This design was run with modified .lib files in place of the original ASAP7 PDK's. Gate delays, capacitances and power were changed (see the excerpt below), so these are not the results of the original ASAP7. The PDK's .lef, .gds and wire RC files are unchanged.

$ cat config.mk
export PLATFORM = asap7
export DESIGN_NAME = sonar_ranger
export DESIGN_NICKNAME = d
export VERILOG_FILES = /design/src/rtl/sonar_ranger.sv
export SDC_FILE = /design/constraint.sdc
export NUM_CORES = 1
export LEC_CHECK = 0
export ABC_AREA = 0
export BUFFER_PORTS_ARGS = -buffer_cell BUFx2_ASAP7_75t_R
export CORE_ASPECT_RATIO = 0.5
export CORE_MARGIN = 1.2
export CORE_UTILIZATION = 65
export CORNER = TC
export DETAILED_ROUTE_END_ITERATION = 10
export PLACE_DENSITY_LB_ADDON = 0.3
export SYNTH_ARGS = -nofsm -noshare
export SYNTH_HDL_FRONTEND = slang
export SYNTH_SLANG_ARGS = --single-unit
export TC_NLDM_LIB_FILES = /design/modified/asap7sc7p5t_AO_RVT_TT_nldm_211120.lib /design/modified/asap7sc7p5t_INVBUF_RVT_TT_nldm_220122.lib /design/modified/asap7sc7p5t_OA_RVT_TT_nldm_211120.lib /design/modified/asap7sc7p5t_SIMPLE_RVT_TT_nldm_211120.lib /design/modified/asap7sc7p5t_SEQ_RVT_TT_nldm_220123.lib
export TNS_END_PERCENT = 50
$ cat constraint.sdc
# times in ps, capacitances in fF
create_clock -name clk -period 866 [get_ports clk]
set_input_delay 86.6 -clock clk [delete_from_list [all_inputs] [get_ports clk]]
set_output_delay 86.6 -clock clk [all_outputs]
set_load 1 [all_outputs]
$ cat src/rtl/sonar_ranger.sv
// sonar_ranger: HC-SR04 front end; periodic trigger, echo timing, cm conversion, strobed result.
// Ports: clk, rst (sync, active-high), echo_in (async raw echo), trig_out (sensor trigger),
//   dist_cm[6:0] (last result, held), dist_valid (1-clk result strobe), timeout (last result
//   was a timeout), busy (trigger start until dist_valid).
// Build option SONAR_MEDIAN3_EN: dist_cm becomes the median of the last three results.
module sonar_ranger #(
  parameter int PERIOD_CYCLES  = 6750000,
  parameter int TRIG_CYCLES    = 270,
  parameter int TIMEOUT_CYCLES = 810000,
  parameter int CM_MULT        = 671,
  parameter int CM_SHIFT       = 20,
  parameter int MAX_CM         = 99
) (
  input  logic       clk,
  input  logic       rst,
  input  logic       echo_in,
  output logic       trig_out,
  output logic [6:0] dist_cm,
  output logic       dist_valid,
  output logic       timeout,
  output logic       busy
);
  localparam int PW = $clog2(PERIOD_CYCLES);
  localparam logic [19:0] TRIG_LAST = 20'(TRIG_CYCLES - 1);
  localparam logic [19:0] TMO = 20'(TIMEOUT_CYCLES);
  typedef enum logic [2:0] {IDLE, TRIG, WAIT_RISE, MEASURE, CALC, TOUT, FILT, DONE} state_t;
`ifdef SONAR_MEDIAN3_EN
  localparam state_t POST = FILT;
`else
  localparam state_t POST = DONE;
`endif
  state_t r_state, w_state;
  logic [19:0] r_cnt, w_cnt;
  logic [PW-1:0] r_per;
  logic r_echo_m, r_echo_s, r_echo_d, r_first, r_tout;
  logic [6:0] r_dist, w_res;
  logic [29:0] w_prod, w_cm;
  assign w_prod = {10'd0, r_cnt} * 30'(CM_MULT);
  assign w_cm = w_prod >> CM_SHIFT;
  assign w_res = (r_state == TOUT || w_cm > 30'(MAX_CM)) ? 7'(MAX_CM) : w_cm[6:0];
  // r_first holds off the post-reset ping by one clk so trig_out never rises during rst
  assign trig_out = r_state == TRIG && !r_first;
  assign busy = !r_first && r_state != IDLE && r_state != DONE;
  assign dist_valid = r_state == DONE;
  assign dist_cm = r_dist;
  assign timeout = r_tout;
`ifdef SONAR_MEDIAN3_EN
  logic [6:0] r_res, r_w0, r_w1, w_b, w_c, w_lo, w_hi, w_mc, w_med;
  logic r_to, r_have;
  assign w_b = r_have ? r_w0 : r_res;
  assign w_c = r_have ? r_w1 : r_res;
  assign w_lo = (r_res < w_b) ? r_res : w_b;
  assign w_hi = (r_res < w_b) ? w_b : r_res;
  assign w_mc = (w_hi < w_c) ? w_hi : w_c;
  assign w_med = (w_lo > w_mc) ? w_lo : w_mc;
`endif
  always_comb begin
    w_state = r_state;
    w_cnt = r_cnt;
    case (r_state)
      IDLE: if (r_per == '0) begin
        w_state = TRIG;
        w_cnt = '0;
      end
      TRIG: if (!r_first) begin
        w_state = (r_cnt == TRIG_LAST) ? WAIT_RISE : TRIG;
        w_cnt = (r_cnt == TRIG_LAST) ? '0 : r_cnt + 20'd1;
      end
      // an echo already high on entry has r_echo_d set, so only a fresh rise counts
      WAIT_RISE: if (r_echo_s && !r_echo_d) begin
        w_state = MEASURE;
        w_cnt = 20'd1;
      end else if (r_cnt == TMO) w_state = TOUT;
      else w_cnt = r_cnt + 20'd1;
      MEASURE: if (!r_echo_s) w_state = CALC;
      else if (r_cnt == TMO) w_state = TOUT;
      else w_cnt = r_cnt + 20'd1;
      CALC, TOUT: w_state = POST;
      FILT: w_state = DONE;
      DONE: begin
        w_state = IDLE;
        w_cnt = '0;
      end
      default: w_state = IDLE;
    endcase
  end
  always_ff @(posedge clk) begin
    if (rst) begin
      r_state <= TRIG;
      r_cnt <= '0;
      r_per <= '0;
      r_first <= 1'b1;
      {r_echo_m, r_echo_s, r_echo_d} <= '0;
      r_dist <= '0;
      r_tout <= 1'b0;
`ifdef SONAR_MEDIAN3_EN
      {r_res, r_w0, r_w1, r_to, r_have} <= '0;
`endif
    end else begin
      r_state <= w_state;
      r_cnt <= w_cnt;
      r_per <= (r_per == PW'(PERIOD_CYCLES - 1)) ? '0 : r_per + PW'(1);
      r_first <= 1'b0;
      {r_echo_m, r_echo_s, r_echo_d} <= {echo_in, r_echo_m, r_echo_s};
`ifdef SONAR_MEDIAN3_EN
      if (r_state == CALC || r_state == TOUT) begin
        r_res <= w_res;
        r_to <= r_state == TOUT;
      end
      // the first result after reset fills all three window slots
      if (r_state == FILT) begin
        r_dist <= w_med;
        r_tout <= r_to;
        r_w0 <= r_res;
        r_w1 <= w_b;
        r_have <= 1'b1;
      end
`else
      if (r_state == CALC || r_state == TOUT) begin
        r_dist <= w_res;
        r_tout <= r_state == TOUT;
      end
`endif
    end
  end
endmodule

$ cat asap7_excerpts/config.mk
# From asap7/config.mk (excerpt)
# A value set with ?= is a default, which the design's own settings replace.
export DONT_USE_CELLS          = *x1p*_ASAP7* *xp*_ASAP7*
export DONT_USE_CELLS          += SDF* ICG*
export MIN_ROUTING_LAYER       ?= M2
export MIN_CLK_ROUTING_LAYER   ?= M4
export MAX_ROUTING_LAYER       ?= M7
$ cat asap7_excerpts/tech.lef
# From asap7/lef/asap7_tech_1x_201209.lef (excerpt)
LAYER M1
  TYPE ROUTING ;
  DIRECTION VERTICAL ;
  PITCH 0.036 ;
  WIDTH 0.018 ;
END M1
LAYER M2
  TYPE ROUTING ;
  DIRECTION HORIZONTAL ;
  WIDTH 0.018 ;
  PITCH 0.045 0.036 ;
END M2
LAYER M3
  TYPE ROUTING ;
  DIRECTION VERTICAL ;
  PITCH 0.036 ;
  WIDTH 0.018 ;
END M3
LAYER M4
  TYPE ROUTING ;
  DIRECTION HORIZONTAL ;
  PITCH 0.048 ;
  WIDTH 0.024 ;
END M4
LAYER M5
  TYPE ROUTING ;
  DIRECTION VERTICAL ;
  PITCH 0.048 ;
  WIDTH 0.024 ;
END M5
LAYER M6
  TYPE ROUTING ;
  DIRECTION HORIZONTAL ;
  PITCH 0.064 ;
  WIDTH 0.032 ;
END M6
LAYER M7
  TYPE ROUTING ;
  DIRECTION VERTICAL ;
  PITCH 0.064 ;
  WIDTH 0.032 ;
  TYPE ROUTING ;
  DIRECTION VERTICAL ;
END M7
# From asap7/lef/asap7sc7p5t_28_R_1x_220121a.lef (excerpt)
SITE asap7sc7p5t
  CLASS CORE ;
  SIZE 0.054 BY 0.270 ;
END asap7sc7p5t
$ cat asap7_excerpts/setRC.tcl
# From asap7/setRC.tcl (excerpt)
# kohm/um and fF/um, for estimates until the routed wires are extracted.
set_layer_rc -layer M2 -resistance 4.62311E-02 -capacitance 1.84542E-01
set_layer_rc -layer M3 -resistance 3.63251E-02 -capacitance 1.53955E-01
set_layer_rc -layer M4 -resistance 2.03083E-02 -capacitance 1.89434E-01
set_layer_rc -layer M5 -resistance 1.93005E-02 -capacitance 1.71593E-01
set_layer_rc -layer M6 -resistance 1.18619E-02 -capacitance 1.76146E-01
set_layer_rc -layer M7 -resistance 1.25311E-02 -capacitance 1.47030E-01
set_wire_rc -signal -resistance 3.23151E-02 -capacitance 1.73323E-01
set_wire_rc -clock -resistance 5.13971E-02 -capacitance 1.44549E-01
$ cat asap7_excerpts/modified/cells.lib
/* modified .lib (not the original values) */
/* Excerpt of the modified library that the flow read. Cells: for some kinds of gate, the type with
   the most total area after synthesis of the first run. It also covers part of the worst setup path
   after layout of the first run. Some of that path's arcs have their delay table, with only the
   index points near the path's slews and loads. Of an arc's conditions, only those that set its
   delay on the path are kept. Further tables are examples, with their first few index points only.
   All files have the units and conditions of the first. Everything else is left out. */
/* /design/modified/asap7sc7p5t_AO_RVT_TT_nldm_211120.lib (modified) */
library (asap7sc7p5t_AO_RVT_TT_nldm_211120) {
  delay_model : table_lookup;
  capacitive_load_unit (1,ff);
  leakage_power_unit : "1pW";
  time_unit : "1ps";
  voltage_unit : "1V";
  input_threshold_pct_fall : 50;
  input_threshold_pct_rise : 50;
  nom_voltage : 0.7;
  output_threshold_pct_fall : 50;
  output_threshold_pct_rise : 50;
  slew_lower_threshold_pct_fall : 10;
  slew_lower_threshold_pct_rise : 10;
  slew_upper_threshold_pct_fall : 90;
  slew_upper_threshold_pct_rise : 90;
  lu_table_template (delay_template_7x7_x1) {
    variable_1 : input_net_transition;
    variable_2 : total_output_net_capacitance;
  }
  cell (AO21x1_ASAP7_75t_R) {
    area : 0.08748;
    leakage_power () {
      value : 145.6;
    }
    pin (Y) {
      direction : output;
      function : "(A1 * A2) + (B)";
      timing () {
        related_pin : "B";
        timing_sense : positive_unate;
        timing_type : combinational;
        when : "(!A1 * A2)";
        cell_fall (delay_template_7x7_x1) {
          index_1 ("10, 20");
          index_2 ("1.44, 2.88");
          values ( \
            "20.339, 24.6025", \
            "22.3954, 26.6658" \
          );
        }
      }
    }
    pin (A1) {
      direction : input;
      capacitance : 0.522663;
      rise_capacitance : 0.522663;
      fall_capacitance : 0.51463;
    }
    pin (A2) {
      direction : input;
      capacitance : 0.535819;
      rise_capacitance : 0.535819;
      fall_capacitance : 0.535433;
    }
    pin (B) {
      direction : input;
      capacitance : 0.536493;
      rise_capacitance : 0.530639;
      fall_capacitance : 0.536493;
    }
  }
}
/* /design/modified/asap7sc7p5t_INVBUF_RVT_TT_nldm_220122.lib (modified) */
library (asap7sc7p5t_INVBUF_RVT_TT_nldm_211120) {
  lu_table_template (delay_template_7x7_x1) {
    variable_1 : input_net_transition;
    variable_2 : total_output_net_capacitance;
  }
  cell (BUFx2_ASAP7_75t_R) {
    area : 0.0729;
    leakage_power () {
      value : 219.646;
    }
    pin (Y) {
      direction : output;
      function : "A";
      timing () {
        related_pin : "A";
        timing_sense : positive_unate;
        timing_type : combinational;
        cell_rise (delay_template_7x7_x1) {
          index_1 ("5, 10");
          index_2 ("1.44, 2.88, 5.76");
          values ( \
            "10.7976, 12.9117, 16.7211", \
            "11.9311, 14.0007, 17.88" \
          );
        }
      }
    }
    pin (A) {
      direction : input;
      capacitance : 0.427423;
      rise_capacitance : 0.427423;
      fall_capacitance : 0.427384;
    }
  }
  cell (INVx1_ASAP7_75t_R) {
    area : 0.04374;
    leakage_power () {
      value : 50.6472;
    }
    pin (Y) {
      direction : output;
      function : "!A";
      timing () {
        related_pin : "A";
        timing_sense : negative_unate;
        timing_type : combinational;
        cell_rise (delay_template_7x7_x1) {
          index_1 ("5, 10, 20, 40, 80");
          index_2 ("0.72, 1.44, 2.88, 5.76, 11.52");
          values ( \
            "7.25251, 10.3333, 16.3543, 28.3244, 52.1757", \
            "9.13433, 12.1967, 18.1785, 30.1749, 54.0136", \
            "12.1729, 16.032, 22.2228, 34.0804, 57.7939", \
            "16.4744, 21.7335, 29.6479, 41.96, 65.6386", \
            "22.138, 29.5295, 40.6777, 57.0356, 81.8509" \
          );
        }
      }
    }
    pin (A) {
      direction : input;
      capacitance : 0.619928;
      rise_capacitance : 0.619928;
      fall_capacitance : 0.619647;
    }
  }
}
/* /design/modified/asap7sc7p5t_OA_RVT_TT_nldm_211120.lib (modified) */
library (asap7sc7p5t_OA_RVT_TT_nldm_211120) {
  lu_table_template (delay_template_7x7_x1) {
    variable_1 : input_net_transition;
    variable_2 : total_output_net_capacitance;
  }
  cell (OA21x2_ASAP7_75t_R) {
    area : 0.10206;
    leakage_power () {
      value : 216.943;
    }
    pin (Y) {
      direction : output;
      function : "(A1 * B) + (A2 * B)";
    }
    pin (A1) {
      direction : input;
      capacitance : 0.660074;
      rise_capacitance : 0.651103;
      fall_capacitance : 0.660074;
    }
    pin (A2) {
      direction : input;
      capacitance : 0.69602;
      rise_capacitance : 0.69487;
      fall_capacitance : 0.69602;
    }
    pin (B) {
      direction : input;
      capacitance : 0.681458;
      rise_capacitance : 0.681458;
      fall_capacitance : 0.672482;
    }
  }
  cell (OA31x2_ASAP7_75t_R) {
    area : 0.2187;
    pin (Y) {
      direction : output;
      function : "(A1 * B1) + (A2 * B1) + (A3 * B1)";
      timing () {
        related_pin : "A2";
        timing_sense : positive_unate;
        timing_type : combinational;
        cell_fall (delay_template_7x7_x1) {
          index_1 ("10, 20, 40");
          index_2 ("1.44, 2.88, 5.76");
          values ( \
            "22.1258, 25.2384, 30.359", \
            "24.2744, 27.3816, 32.5156", \
            "28.044, 31.1826, 36.3742" \
          );
        }
      }
    }
    pin (A1) {
      direction : input;
      capacitance : 1.04929;
      rise_capacitance : 1.03002;
      fall_capacitance : 1.04929;
    }
    pin (A2) {
      direction : input;
      capacitance : 1.05472;
      rise_capacitance : 1.03738;
      fall_capacitance : 1.05472;
    }
    pin (A3) {
      direction : input;
      capacitance : 1.26573;
      rise_capacitance : 1.26573;
      fall_capacitance : 1.26398;
    }
    pin (B1) {
      direction : input;
      capacitance : 0.597142;
      rise_capacitance : 0.597142;
      fall_capacitance : 0.587918;
    }
  }
}
/* /design/modified/asap7sc7p5t_SIMPLE_RVT_TT_nldm_211120.lib (modified) */
library (asap7sc7p5t_SIMPLE_RVT_TT_nldm_211120) {
  lu_table_template (delay_template_7x7_x1) {
    variable_1 : input_net_transition;
    variable_2 : total_output_net_capacitance;
  }
  power_lut_template (power_template_7x7_x1) {
    variable_1 : input_transition_time;
    variable_2 : total_output_net_capacitance;
  }
  cell (AND3x1_ASAP7_75t_R) {
    area : 0.08748;
    leakage_power () {
      value : 138.041;
    }
    pin (Y) {
      direction : output;
      function : "(A * B * C)";
      timing () {
        related_pin : "B";
        timing_sense : positive_unate;
        timing_type : combinational;
        cell_fall (delay_template_7x7_x1) {
          index_1 ("10, 20");
          index_2 ("0.72, 1.44");
          values ( \
            "18.4869, 21.5088", \
            "22.3269, 25.3555" \
          );
        }
      }
    }
    pin (A) {
      direction : input;
      capacitance : 0.631038;
      rise_capacitance : 0.630339;
      fall_capacitance : 0.631038;
    }
    pin (B) {
      direction : input;
      capacitance : 0.591726;
      rise_capacitance : 0.591726;
      fall_capacitance : 0.578978;
    }
    pin (C) {
      direction : input;
      capacitance : 0.59095;
      rise_capacitance : 0.59095;
      fall_capacitance : 0.577026;
    }
  }
  cell (FAx1_ASAP7_75t_R) {
    area : 0.20412;
    leakage_power () {
      value : 222.798;
    }
    pin (CON) {
      direction : output;
      function : "(!A * !B) + (!A * !CI) + (!B * !CI)";
      internal_power () {
        related_pin : "CI";
        when : "(!A * B)";
        rise_power (power_template_7x7_x1) {
          index_1 ("5, 10, 20");
          index_2 ("0.72, 1.44, 2.88");
          values ( \
            "0.233831, 0.234739, 0.2356", \
            "0.232178, 0.232977, 0.234035", \
            "0.22713, 0.229555, 0.231054" \
          );
        }
      }
    }
    pin (SN) {
      direction : output;
      function : "(A * B * !CI) + (A * !B * CI) + (!A * B * CI) + (!A * !B * !CI)";
      timing () {
        related_pin : "CI";
        timing_sense : positive_unate;
        timing_type : combinational;
        when : "(A * !B)";
        cell_rise (delay_template_7x7_x1) {
          index_1 ("5, 10, 20");
          index_2 ("2.88, 5.76");
          values ( \
            "46.5396, 79.1098", \
            "47.5294, 80.1197", \
            "49.4608, 82.2554" \
          );
        }
      }
    }
    pin (A) {
      direction : input;
      capacitance : 1.55292;
      rise_capacitance : 1.5498;
      fall_capacitance : 1.55292;
    }
    pin (B) {
      direction : input;
      capacitance : 1.6972;
      rise_capacitance : 1.69648;
      fall_capacitance : 1.6972;
    }
    pin (CI) {
      direction : input;
      capacitance : 1.27029;
      rise_capacitance : 1.26845;
      fall_capacitance : 1.27029;
    }
  }
  cell (NAND2x1_ASAP7_75t_R) {
    area : 0.08748;
    leakage_power () {
      value : 73.9008;
    }
    pin (Y) {
      direction : output;
      function : "(!A) + (!B)";
      timing () {
        related_pin : "A";
        timing_sense : negative_unate;
        timing_type : combinational;
        cell_rise (delay_template_7x7_x1) {
          index_1 ("5, 10");
          index_2 ("0.72, 1.44");
          values ( \
            "8.71676, 11.2067", \
            "10.1577, 12.7294" \
          );
        }
      }
    }
    pin (A) {
      direction : input;
      capacitance : 1.23773;
      rise_capacitance : 1.23773;
      fall_capacitance : 1.19246;
    }
    pin (B) {
      direction : input;
      capacitance : 1.23791;
      rise_capacitance : 1.23605;
      fall_capacitance : 1.23791;
    }
  }
  cell (NOR2x1_ASAP7_75t_R) {
    area : 0.08748;
    leakage_power () {
      value : 99.296;
    }
    pin (Y) {
      direction : output;
      function : "(!A * !B)";
      timing () {
        related_pin : "A";
        timing_sense : negative_unate;
        timing_type : combinational;
        cell_rise (delay_template_7x7_x1) {
          index_1 ("5, 10, 20");
          index_2 ("0.72, 1.44");
          values ( \
            "7.21701, 9.39869", \
            "8.38622, 10.5851", \
            "10.2426, 12.6894" \
          );
        }
      }
    }
    pin (A) {
      direction : input;
      capacitance : 0.871183;
      rise_capacitance : 0.838456;
      fall_capacitance : 0.871183;
    }
    pin (B) {
      direction : input;
      capacitance : 0.884947;
      rise_capacitance : 0.884947;
      fall_capacitance : 0.882798;
    }
  }
  cell (OR3x1_ASAP7_75t_R) {
    area : 0.08748;
    leakage_power () {
      value : 111.629;
    }
    pin (Y) {
      direction : output;
      function : "(A) + (B) + (C)";
    }
    pin (A) {
      direction : input;
      capacitance : 0.502783;
      rise_capacitance : 0.502783;
      fall_capacitance : 0.501;
    }
    pin (B) {
      direction : input;
      capacitance : 0.470103;
      rise_capacitance : 0.460482;
      fall_capacitance : 0.470103;
    }
    pin (C) {
      direction : input;
      capacitance : 0.470346;
      rise_capacitance : 0.459827;
      fall_capacitance : 0.470346;
    }
  }
  cell (OR5x1_ASAP7_75t_R) {
    area : 0.11664;
    pin (Y) {
      direction : output;
      function : "(A) + (B) + (C) + (D) + (E)";
      timing () {
        related_pin : "D";
        timing_sense : positive_unate;
        timing_type : combinational;
        cell_fall (delay_template_7x7_x1) {
          index_1 ("10, 20, 40");
          index_2 ("0.72, 1.44");
          values ( \
            "36.6607, 40.2957", \
            "38.2774, 41.8981", \
            "41.1169, 44.7481" \
          );
        }
      }
    }
    pin (A) {
      direction : input;
      capacitance : 0.439162;
      rise_capacitance : 0.439162;
      fall_capacitance : 0.438002;
    }
    pin (B) {
      direction : input;
      capacitance : 0.399217;
      rise_capacitance : 0.389433;
      fall_capacitance : 0.399217;
    }
    pin (C) {
      direction : input;
      capacitance : 0.397805;
      rise_capacitance : 0.38774;
      fall_capacitance : 0.397805;
    }
    pin (D) {
      direction : input;
      capacitance : 0.398341;
      rise_capacitance : 0.388485;
      fall_capacitance : 0.398341;
    }
    pin (E) {
      direction : input;
      capacitance : 0.430052;
      rise_capacitance : 0.419483;
      fall_capacitance : 0.430052;
    }
  }
  cell (XNOR2x2_ASAP7_75t_R) {
    area : 0.16038;
    leakage_power () {
      value : 326.421;
    }
    pin (Y) {
      direction : output;
      function : "(A * B) + (!A * !B)";
      timing () {
        related_pin : "B";
        timing_sense : negative_unate;
        timing_type : combinational;
        when : "!A";
        cell_fall (delay_template_7x7_x1) {
          index_1 ("20, 40, 80");
          index_2 ("1.44, 2.88");
          values ( \
            "24.4724, 26.8051", \
            "26.9836, 29.3132", \
            "30.5863, 32.8991" \
          );
        }
      }
      internal_power () {
        related_pin : "B";
        when : "!A";
        rise_power (power_template_7x7_x1) {
          index_1 ("5, 10, 20");
          index_2 ("1.44, 2.88");
          values ( \
            "0.421134, 0.427875", \
            "0.41773, 0.424191", \
            "0.412716, 0.419177" \
          );
        }
      }
    }
    pin (A) {
      direction : input;
      capacitance : 0.836483;
      rise_capacitance : 0.832818;
      fall_capacitance : 0.836483;
    }
    pin (B) {
      direction : input;
      capacitance : 0.808699;
      rise_capacitance : 0.808699;
      fall_capacitance : 0.718762;
    }
  }
}
/* /design/modified/asap7sc7p5t_SEQ_RVT_TT_nldm_220123.lib (modified) */
library (asap7sc7p5t_SEQ_RVT_TT_nldm_220123) {
  lu_table_template (delay_template_7x7) {
    variable_1 : input_net_transition;
    variable_2 : total_output_net_capacitance;
  }
  power_lut_template (passive_power_template_7x1) {
    variable_1 : input_transition_time;
  }
  cell (DFFHQNx1_ASAP7_75t_R) {
    area : 0.2916;
    leakage_power () {
      value : 190.682;
    }
    pin (QN) {
      direction : output;
      function : "IQN";
      timing () {
        related_pin : "CLK";
        timing_sense : non_unate;
        timing_type : rising_edge;
        cell_fall (delay_template_7x7) {
          index_1 ("10, 20");
          index_2 ("5.76, 11.52, 23.04, 46.08");
          values ( \
            "56.2945, 72.177, 101.568, 159.221", \
            "58.8158, 74.7037, 104.089, 161.738" \
          );
        }
      }
    }
    pin (CLK) {
      direction : input;
      capacitance : 0.474736;
      rise_capacitance : 0.474467;
      fall_capacitance : 0.474736;
      internal_power () {
        when : "(!D * !QN)";
        fall_power (passive_power_template_7x1) {
          index_1 ("5, 10, 20");
          values ( \
            "0.682866, 0.678782, 0.671762" \
          );
        }
      }
    }
    pin (D) {
      direction : input;
      capacitance : 0.558822;
      rise_capacitance : 0.558822;
      fall_capacitance : 0.555706;
    }
    ff (IQN,IQNN) {
      clocked_on : "CLK";
      next_state : "!D";
    }
  }
}
(results with the modified .lib)
# Use of the excerpt's cells after synthesis of the first run
# synth_cell_usage
lib_cell	n	total_area_um2
DFFHQNx1	58	16.913
FAx1	81	16.534
XNOR2x2	49	7.859
INVx1	115	5.030
NAND2x1	45	3.937
AND3x1	39	3.412
OR3x1	38	3.324
BUFx2	43	3.135
AO21x1	34	2.974
NOR2x1	30	2.624
OA21x2	19	1.939
OR5x1	8	0.933
OA31x2	2	0.437
other types (25)	222	26.025
all cells	783	95.076

# Worst setup path after layout of the first run, arc by arc
# Extracted parasitics: loads include the wires, and delays are computed at the effective capacitance, not at the whole load.
# layout_launch
path_type	flip-flop to flip-flop
launch_clk_at_ps	36.8
# layout_path_arcs
lib_cell	arc	edges	input_wire_delay_ps	input_transition_ps	fanout	load_fF	arc_delay_ps	t_out_ps
DFFHQNx1	CLK -> QN	rise -> fall	0.0	13.5	12	11.89	73.3	110.0
INVx1	A -> Y	fall -> rise	1.4	74.5	5	6.87	59.4	170.9
FAx1	B -> SN	rise -> fall	0.7	78.6	2	1.73	50.2	221.8
XOR2x2	B -> Y	fall -> rise	0.1	36.9	1	1.44	27.3	249.2
FAx1	CI -> SN	rise -> fall	0.1	8.4	1	1.35	31.7	281.0
FAx1	CI -> SN	fall -> fall	0.1	28.6	1	0.70	27.7	308.8
INVx1	A -> Y	fall -> rise	0.1	17.7	1	1.30	14.4	323.3
FAx1	CI -> SN	rise -> rise	0.1	17.0	4	3.43	54.7	378.0
XNOR2x2	B -> Y	rise -> fall	0.4	70.3	1	0.71	28.5	406.9
OR4x1	B -> Y	fall -> fall	0.1	6.7	4	2.77	35.7	442.7
OR5x1	D -> Y	fall -> fall	0.2	23.1	2	1.28	41.5	484.5
OR4x1	B -> Y	fall -> fall	0.1	16.3	1	0.68	29.2	513.7
AO21x1	B -> Y	fall -> fall	0.1	11.3	2	2.30	23.0	536.7
AO21x1	A1 -> Y	fall -> fall	0.4	17.0	3	2.60	24.8	561.9
AND3x1	B -> Y	fall -> fall	0.2	18.5	2	1.16	23.6	585.7
OR5x1	B -> Y	fall -> fall	0.1	12.7	1	0.64	33.1	618.9
OA211x2	A2 -> Y	fall -> fall	0.0	12.1	2	2.23	31.4	650.3
OA31x2	A2 -> Y	fall -> fall	0.1	16.1	1	0.71	21.8	672.2
# layout_capture
arrival_ps	672.3
t_required_ps	899.0
setup_slack_ps	226.8

(results with the modified .lib)
==> impl_metrics.json, run 1 <==
{
  "die_area_sq_um": 214,
  "track_usage_pct": 9.68,
  "avgSynthCellArea_sq_um": 0.121,
  "hold_viol": 0,
  "syn_inst": 783,
  "cts-resized-gates": 0,
  "crit_fanout": 12,
  "switching_share_pct": 32.9,
  "reg2reg_setup_slack_ps": 227,
  "grt-ovfl-total": 0,
  "critical_path.startpoint": "r_cnt[15]$_SDFFE_PP0P_",
  "setup_violations": 0,
  "h-tree-depth": 3,
  "p_switching_mw": 0.0789,
  "rsz0062_at_grt": "no",
  "synth_flop_cell": "DFFHQNx1",
  "final_antenna_net_count": 0,
  "grt_max_degree": 23,
  "endpoint": "dist_cm[0]$_SDFFE_PP0P_",
  "fin_worst_skew_ps": 3.42,
  "n_fill_cell": 755,
  "cts_buffer_depth": 2,
  "yosys-top-cells-area": "DFFHQNx1 (18%), FAx1 (17%), XNOR2x2 (8.3%), XOR2x2 (5.7%), INVx1 (5.3%)",
  "slew_headroom_pct": 64.1,
  "wl_m2_um": 583,
  "nNetsFinal": 845,
  "crit_type": "flop to flop",
  "cts_tree": "built",
  "wl_um": 1660,
  "layout-drive-gt1-share_pct": 30.7,
  "cts.sink_count": 58,
  "num_io_pins": 14,
  "drc": 0,
  "status": "complete, no violations",
  "dr_wl_m3_um": 841,
  "gp_congestion": 0.621,
  "cts_inserted_buffers": 9,
  "initial_core_util_pct": 66.8,
  "cts_setup_buffers": 0,
  "root_buffer": "BUFx4",
  "finish.utilization_pct": 67.2,
  "dieWidth_um": 19.5,
  "fmax_mhz": 1560,
  "power_mw": 0.240,
  "fp.coreArea_sq_um": 142,
  "area_growth_pct": 0.598,
  "period_needed_ps": 639,
  "firstDrtPassIters": 4,
  "ctsHoldBuffers": 0,
  "synthArstFlopShare_pct": 0,
  "synthesis.nets": 867,
  "yosysSeqAreaShare_pct": 17.8,
  "arrival_ps": 672,
  "p_int_mw": 0.161,
  "syn_area_sq_um": 95.1,
  "routedWlPerCell_um": 2.00,
  "p_comb_share_pct": 32.6,
  "routed-wl-m4_um": 216,
  "rows": 31,
  "synth.distinct_cells": 38,
  "min_period_over_period_pct": 73.8,
  "synth_most_common_cell": "INVx1",
  "drtIter0Drc": 191,
  "tightest_slew_ps": 115,
  "r2r_cells": 17,
  "port_buffers": 13,
  "clock_power_share_pct": 21.4,
  "clkLatencyLatePin_ps": 38,
  "yosys.area.top_type_share_pct": 17.8,
  "routed-via-count": 6415,
  "place_area_sq_um": 94.3,
  "final.setup.tns_ps": 0,
  "synth_area_leader_cell": "DFFHQNx1",
  "ys_warn_count": 1,
  "max-cap-violations": 0,
  "ys_top_cells_by_count": "INVx1 (115), FAx1 (81), DFFHQNx1 (58)",
  "dieHeight_um": 11.0,
  "power.density_nw_per_um2": 2510,
  "ir_drop_uv": 1140,
  "worst_setup_hold_path_clk_slew_ps": 14,
  "p_seq_share_pct": 46.0,
  "slew_violations": 0,
  "power.leakage_nw": 112,
  "whs_ps": 36.1,
  "vias_per_cell": 7.76,
  "num_antenna_cells": 0,
  "start_kind": "flop",
  "grt_first_pass_wirelength_um": 2750,
  "required_ps": 899,
  "ys_ff_latch": 58,
  "dpl.hpwl_um": 1360,
  "rr_endpoint": "dist_cm[0]$_SDFFE_PP0P_",
  "grt_pass1_vias": 5858,
  "r2r_start": "r_cnt[15]$_SDFFE_PP0P_",
  "fin_area_sq_um": 95.6,
  "hold_class": "flop to flop",
  "end_kind": "flop"
}
## routing by layer
| layer | GRT usage [%] | share of wire, % | vias to the layer above |
|---|---|---|---|
| M3 | 19.9 | 51 | 445 |
| M1 | - | - | 2350 |
| M2 | 23.1 | 35 | 3601 |
| M7 | 0 | 0 | - |
| M4 | 2.55 | 13 | 19 |
| M5 | 1.20 | 0.85 | 0 |
| M6 | 0 | 0 | 0 |
## worst min path at each step
stage | startpoint | endpoint | slack (ps) | cells past startpoint
2_1_floorplan | r_echo_m$_SDFF_PP0_ | r_echo_s$_SDFF_PP0_ | 35 | 1
3_3_place_gp | r_echo_m$_SDFF_PP0_ | r_echo_s$_SDFF_PP0_ | 35 | 1
3_5_place_dp | r_echo_m$_SDFF_PP0_ | r_echo_s$_SDFF_PP0_ | 36 | 1
4_1_cts | r_echo_m$_SDFF_PP0_ | r_echo_s$_SDFF_PP0_ | 36 | 1
5_1_grt | r_echo_m$_SDFF_PP0_ | r_echo_s$_SDFF_PP0_ | 37 | 1
6_report | r_echo_m$_SDFF_PP0_ | r_echo_s$_SDFF_PP0_ | 36 | 1
## logic make-up after synthesis
| kind of cell | count (synthesis) | share of synthesized area (%) |
|---|---|---|
| buffers and inverters | 161 | 8.99 |
| AO/OA/AOI/OAI | 120 | 14.3 |
| adder cells (fa/ha/maj) | 96 | 19.5 |
| XOR/XNOR | 83 | 14.0 |
| flip-flops | 58 | 17.8 |
| AND/OR/NAND/NOR | 265 | 25.5 |
## power groups by stage
stage	sequential [mW]	clock, mW	combinational, mW
after global routing	0.111	0.0544	0.0815
after detailed placement	0.113	0	0.0777
after global placement	0.113	0	0.0772
after CTS	0.110	0.0515	0.0780
after floorplan	0.107	0	0.0774
final	0.110	0.0514	0.0784
## sequential cells by signal, summed over array words and instances, names as in the netlist
register	count
r_echo_m	1
r_first	1
r_per	23
dist_cm	7
r_cnt	20
timeout	1
r_echo_d	1
r_state	3
r_echo_s	1
## metrics by stage
stage | cells | setup slack [ps]
final | 827 | 227
after global routing | 827 | 205
after CTS | 827 | 229
after detailed placement | 812 | 232
after global placement | 812 | 245
after floorplan | 783 | 285
## placed cells by master (no fill, tap or decap), types with 9 or more instances in the layout
cell,count
XNOR2x2,49
OA21x2,19
OAI21x1,15
MAJx2,15
OR2x2,26
BUFx2,13
NOR2x1,30
OA211x2,13
AND3x1,39
BUFx4,9
OR4x1,20
AO21x1,34
INVx1,115
AOI21x1,17
DFFHQNx1,58
XOR2x2,34
OR3x1,38
FAx1,81
NAND2x1,45
AND2x2,38
AND4x1,11
## layout make-up
class	count	area, sq um	share of cell area (%)
well taps	62	1.81	1.89
repair buffers	13	0.948	0.991
clock inverters	6	0.408	0.427
flip-flops and latches	58	16.9	17.7
inverters	115	5.03	5.26
multi-input cells	564	69.6	72.8
clock buffers	9	0.919	0.960
## worst max-delay path: stages, from the launching register on
cell and delay, ps:
DFFHQNx1 73, INVx1 59, FAx1 50, XOR2x2 27, FAx1 32, FAx1 28
INVx1 14, FAx1 55, XNOR2x2 29, OR4x1 36, OR5x1 42, OR4x1 29
AO21x1 23, AO21x1 25, AND3x1 24, OR5x1 33, OA211x2 31, OA31x2 22
(Power assumes the default switching activity.)
==> run 2: changes to the inputs <==
--- a/config.mk
+++ b/config.mk
@@ -5,11 +5,11 @@
 export SDC_FILE = /design/constraint.sdc
 export NUM_CORES = 1
 export LEC_CHECK = 0
-export ABC_AREA = 0
+export ABC_AREA = 1
 export BUFFER_PORTS_ARGS = -buffer_cell BUFx2_ASAP7_75t_R
 export CORE_ASPECT_RATIO = 0.5
 export CORE_MARGIN = 1.2
-export CORE_UTILIZATION = 65
+export CORE_UTILIZATION = 58
 export CORNER = TC
 export DETAILED_ROUTE_END_ITERATION = 10
 export PLACE_DENSITY_LB_ADDON = 0.3
==> constraint.sdc (replaced) <==
# times in ps, capacitances in fF
create_clock -name clk -period 540 [get_ports clk]
set_input_delay 54 -clock clk [delete_from_list [all_inputs] [get_ports clk]]
set_output_delay 54 -clock clk [all_outputs]
set_load 1 [all_outputs]
(results with the modified .lib)
==> impl_metrics.json, run 2 <==
{
  "period_needed_ps": 514,
  "rows": 34,
  "hold_viol": 0,
  "drc": 0,
  "ys_top_cells_by_count": "INVx1 (175), NOR2x1 (116), FAx1 (81)",
  "tightest_slew_ps": 129,
  "min_period_over_period_pct": 95.1,
  "cts_inserted_buffers": 9,
  "power.leakage_nw": 130,
  "status": "complete, no violations",
  "wl_m2_um": 638,
  "synth_area_leader_cell": "DFFHQNx1",
  "setup_violations": 0,
  "crit_type": "flop to flop",
  "cts_buffer_depth": 2,
  "clkLatencyLatePin_ps": 38,
  "final_antenna_net_count": 0,
  "synth_most_common_cell": "INVx1",
  "layout_common_cells": "INVx1 (172), NOR2x1 (116), FAx1 (81)",
  "ir_drop_uv": 2920,
  "end_kind": "flop",
  "grt_max_degree": 19,
  "final_common_cell": "INVx1",
  "slew_violations": 0,
  "required_ps": 568,
  "fin_worst_skew_ps": 2.44,
  "num_antenna_cells": 0,
  "power.density_nw_per_um2": 4630,
  "ys_ff_latch": 58,
  "ys_warn_count": 1,
  "fp.coreArea_sq_um": 172,
  "n_fill_cell": 877,
  "worst_setup_hold_path_clk_slew_ps": 13,
  "routed-wl-m4_um": 187,
  "nNetsFinal": 1014,
  "h-tree-depth": 3,
  "synth.distinct_cells": 42,
  "die_area_sq_um": 249,
  "final.setup.tns_ps": 0,
  "start_kind": "flop",
  "dpl.hpwl_um": 1510,
  "slew_headroom_pct": 59.8,
  "layout-drive-gt1-share_pct": 26.1,
  "area_growth_pct": 5.47,
  "port_buffers": 13,
  "dieHeight_um": 11.8,
  "gp_congestion": 0.609,
  "firstDrtPassIters": 4,
  "num_io_pins": 14,
  "routedWlPerCell_um": 1.72,
  "grt_first_pass_wirelength_um": 2940,
  "dieWidth_um": 21.1,
  "root_buffer": "BUFx4",
  "yosys.area.top_type_share_pct": 16.6,
  "hold_class": "flop to flop",
  "crit_fanout": 6,
  "fin_area_sq_um": 107,
  "grt-ovfl-total": 0,
  "reg2reg_setup_slack_ps": 26,
  "rsz0062_at_grt": "no",
  "dr_wl_m3_um": 872,
  "ctsHoldBuffers": 0,
  "synth_flop_cell": "DFFHQNx1",
  "grt_pass1_vias": 6546,
  "synthesis.nets": 979,
  "cts_tree": "built",
  "synthArstFlopShare_pct": 0,
  "yosys-top-cells-area": "DFFHQNx1 (17%), FAx1 (16%), NOR2x1 (10%), XOR2x2 (7.9%), INVx1 (7.5%)",
  "vias_per_cell": 6.82,
  "place_area_sq_um": 105,
  "max-cap-violations": 0,
  "top_register": "r_per",
  "largest_reg_flops": 23,
  "yosysSeqAreaShare_pct": 16.6,
  "avgSynthCellArea_sq_um": 0.114,
  "syn_inst": 895,
  "cts.sink_count": 58,
  "track_usage_pct": 8.91,
  "fmax_mhz": 1950,
  "wl_um": 1730,
  "routed-via-count": 6843,
  "initial_core_util_pct": 59.4,
  "arrival_ps": 541,
  "syn_area_sq_um": 102,
  "drtIter0Drc": 194
}
[run 2: path summary, 6_finish.rpt]
path / from / end / depth (start not counted)
worst max-delay path: r_cnt[9]$_SDFFE_PP0P_ / dist_cm[4]$_SDFFE_PP0P_ / 24
worst min-delay path: r_echo_m$_SDFF_PP0_ / r_echo_s$_SDFF_PP0_ / 1
worst max register to register: r_cnt[9]$_SDFFE_PP0P_ / dist_cm[4]$_SDFFE_PP0P_ / 24
worst min register to register: r_echo_m$_SDFF_PP0_ / r_echo_s$_SDFF_PP0_ / 1
[run 2: cell type report]
cell class              instances  area [sq um]  share of cell area [%]
multi-input cells             615          73.7                    68.7
flip-flops and latches         58          16.9                    15.8
inverters                     195          8.95                    8.34
repair buffers                 51          4.27                    3.98
well taps                      68          1.98                    1.85
clock buffers                  11          1.15                    1.07
clock inverters                 5         0.350                   0.326
[run 2: worst max-delay path, stage by stage (launching register included)]
cell,delay (ps)
DFFHQNx1,45
BUFx3,20
XOR2x2,23
FAx1,28
INVx1,19
FAx1,27
INVx1,14
FAx1,29
INVx1,17
FAx1,28
BUFx3,14
NOR2x1,10
INVx1,15
AND3x1,32
INVx1,16
NOR2x1,12
AND2x2,27
AOI211x1,19
OAI21x1,14
AOI21x1,10
XOR2x2,22
NAND2x1,12
AOI21x1,26
AOI21x1,15
NOR2x2,8
[run 2: what timing repair did]
action	CTS	global route
setup endpoints to repair	0	3
resized for setup	0	4
setup buffers	0	7
[run 2: routing by layer]
layer | part of all wire [%] | global-route usage, %
M2 | 37 | 20.1
M3 | 50 | 18.7
M4 | 11 | 2.86
M5 | 1.6 | 1.46
M6 | 0 | 0
M7 | 0 | 0
[run 2: where the power goes]
group,total [mW],switching (mW),internal [mW]
registers,0.179,0.00688,0.172
clock network,0.0894,0.0496,0.0398
logic,0.229,0.133,0.0956
[run 2: logic make-up (layout without fill, tap and decap cells)]
group                      Yosys count  in the layout  share of synthesized area (%)
and+or+nand+nor                    310            310                           28.7
buffers and inverters              222            262                           11.0
AOI/OAI and AO/OA                  146            146                           15.2
adders and majority gates           83             83                           16.5
xor gates and xnor gates            76             76                           12.1
DFF                                 58             58                           16.6
[run 2: metrics by stage]
stage	util (%)	hold slack (ps)	setup slack (ps)	std cells	total power, mW
final	62.6	34.2	26.3	1003	0.498
after global routing	62.6	33.1	1.57	1003	0.514
after CTS	62.2	32.9	9.82	996	0.498
after detailed placement	61.3	35.5	7.17	980	0.412
after global placement	61.3	35.5	21.8	980	0.411
after floorplan	-	35.3	14.8	895	0.385
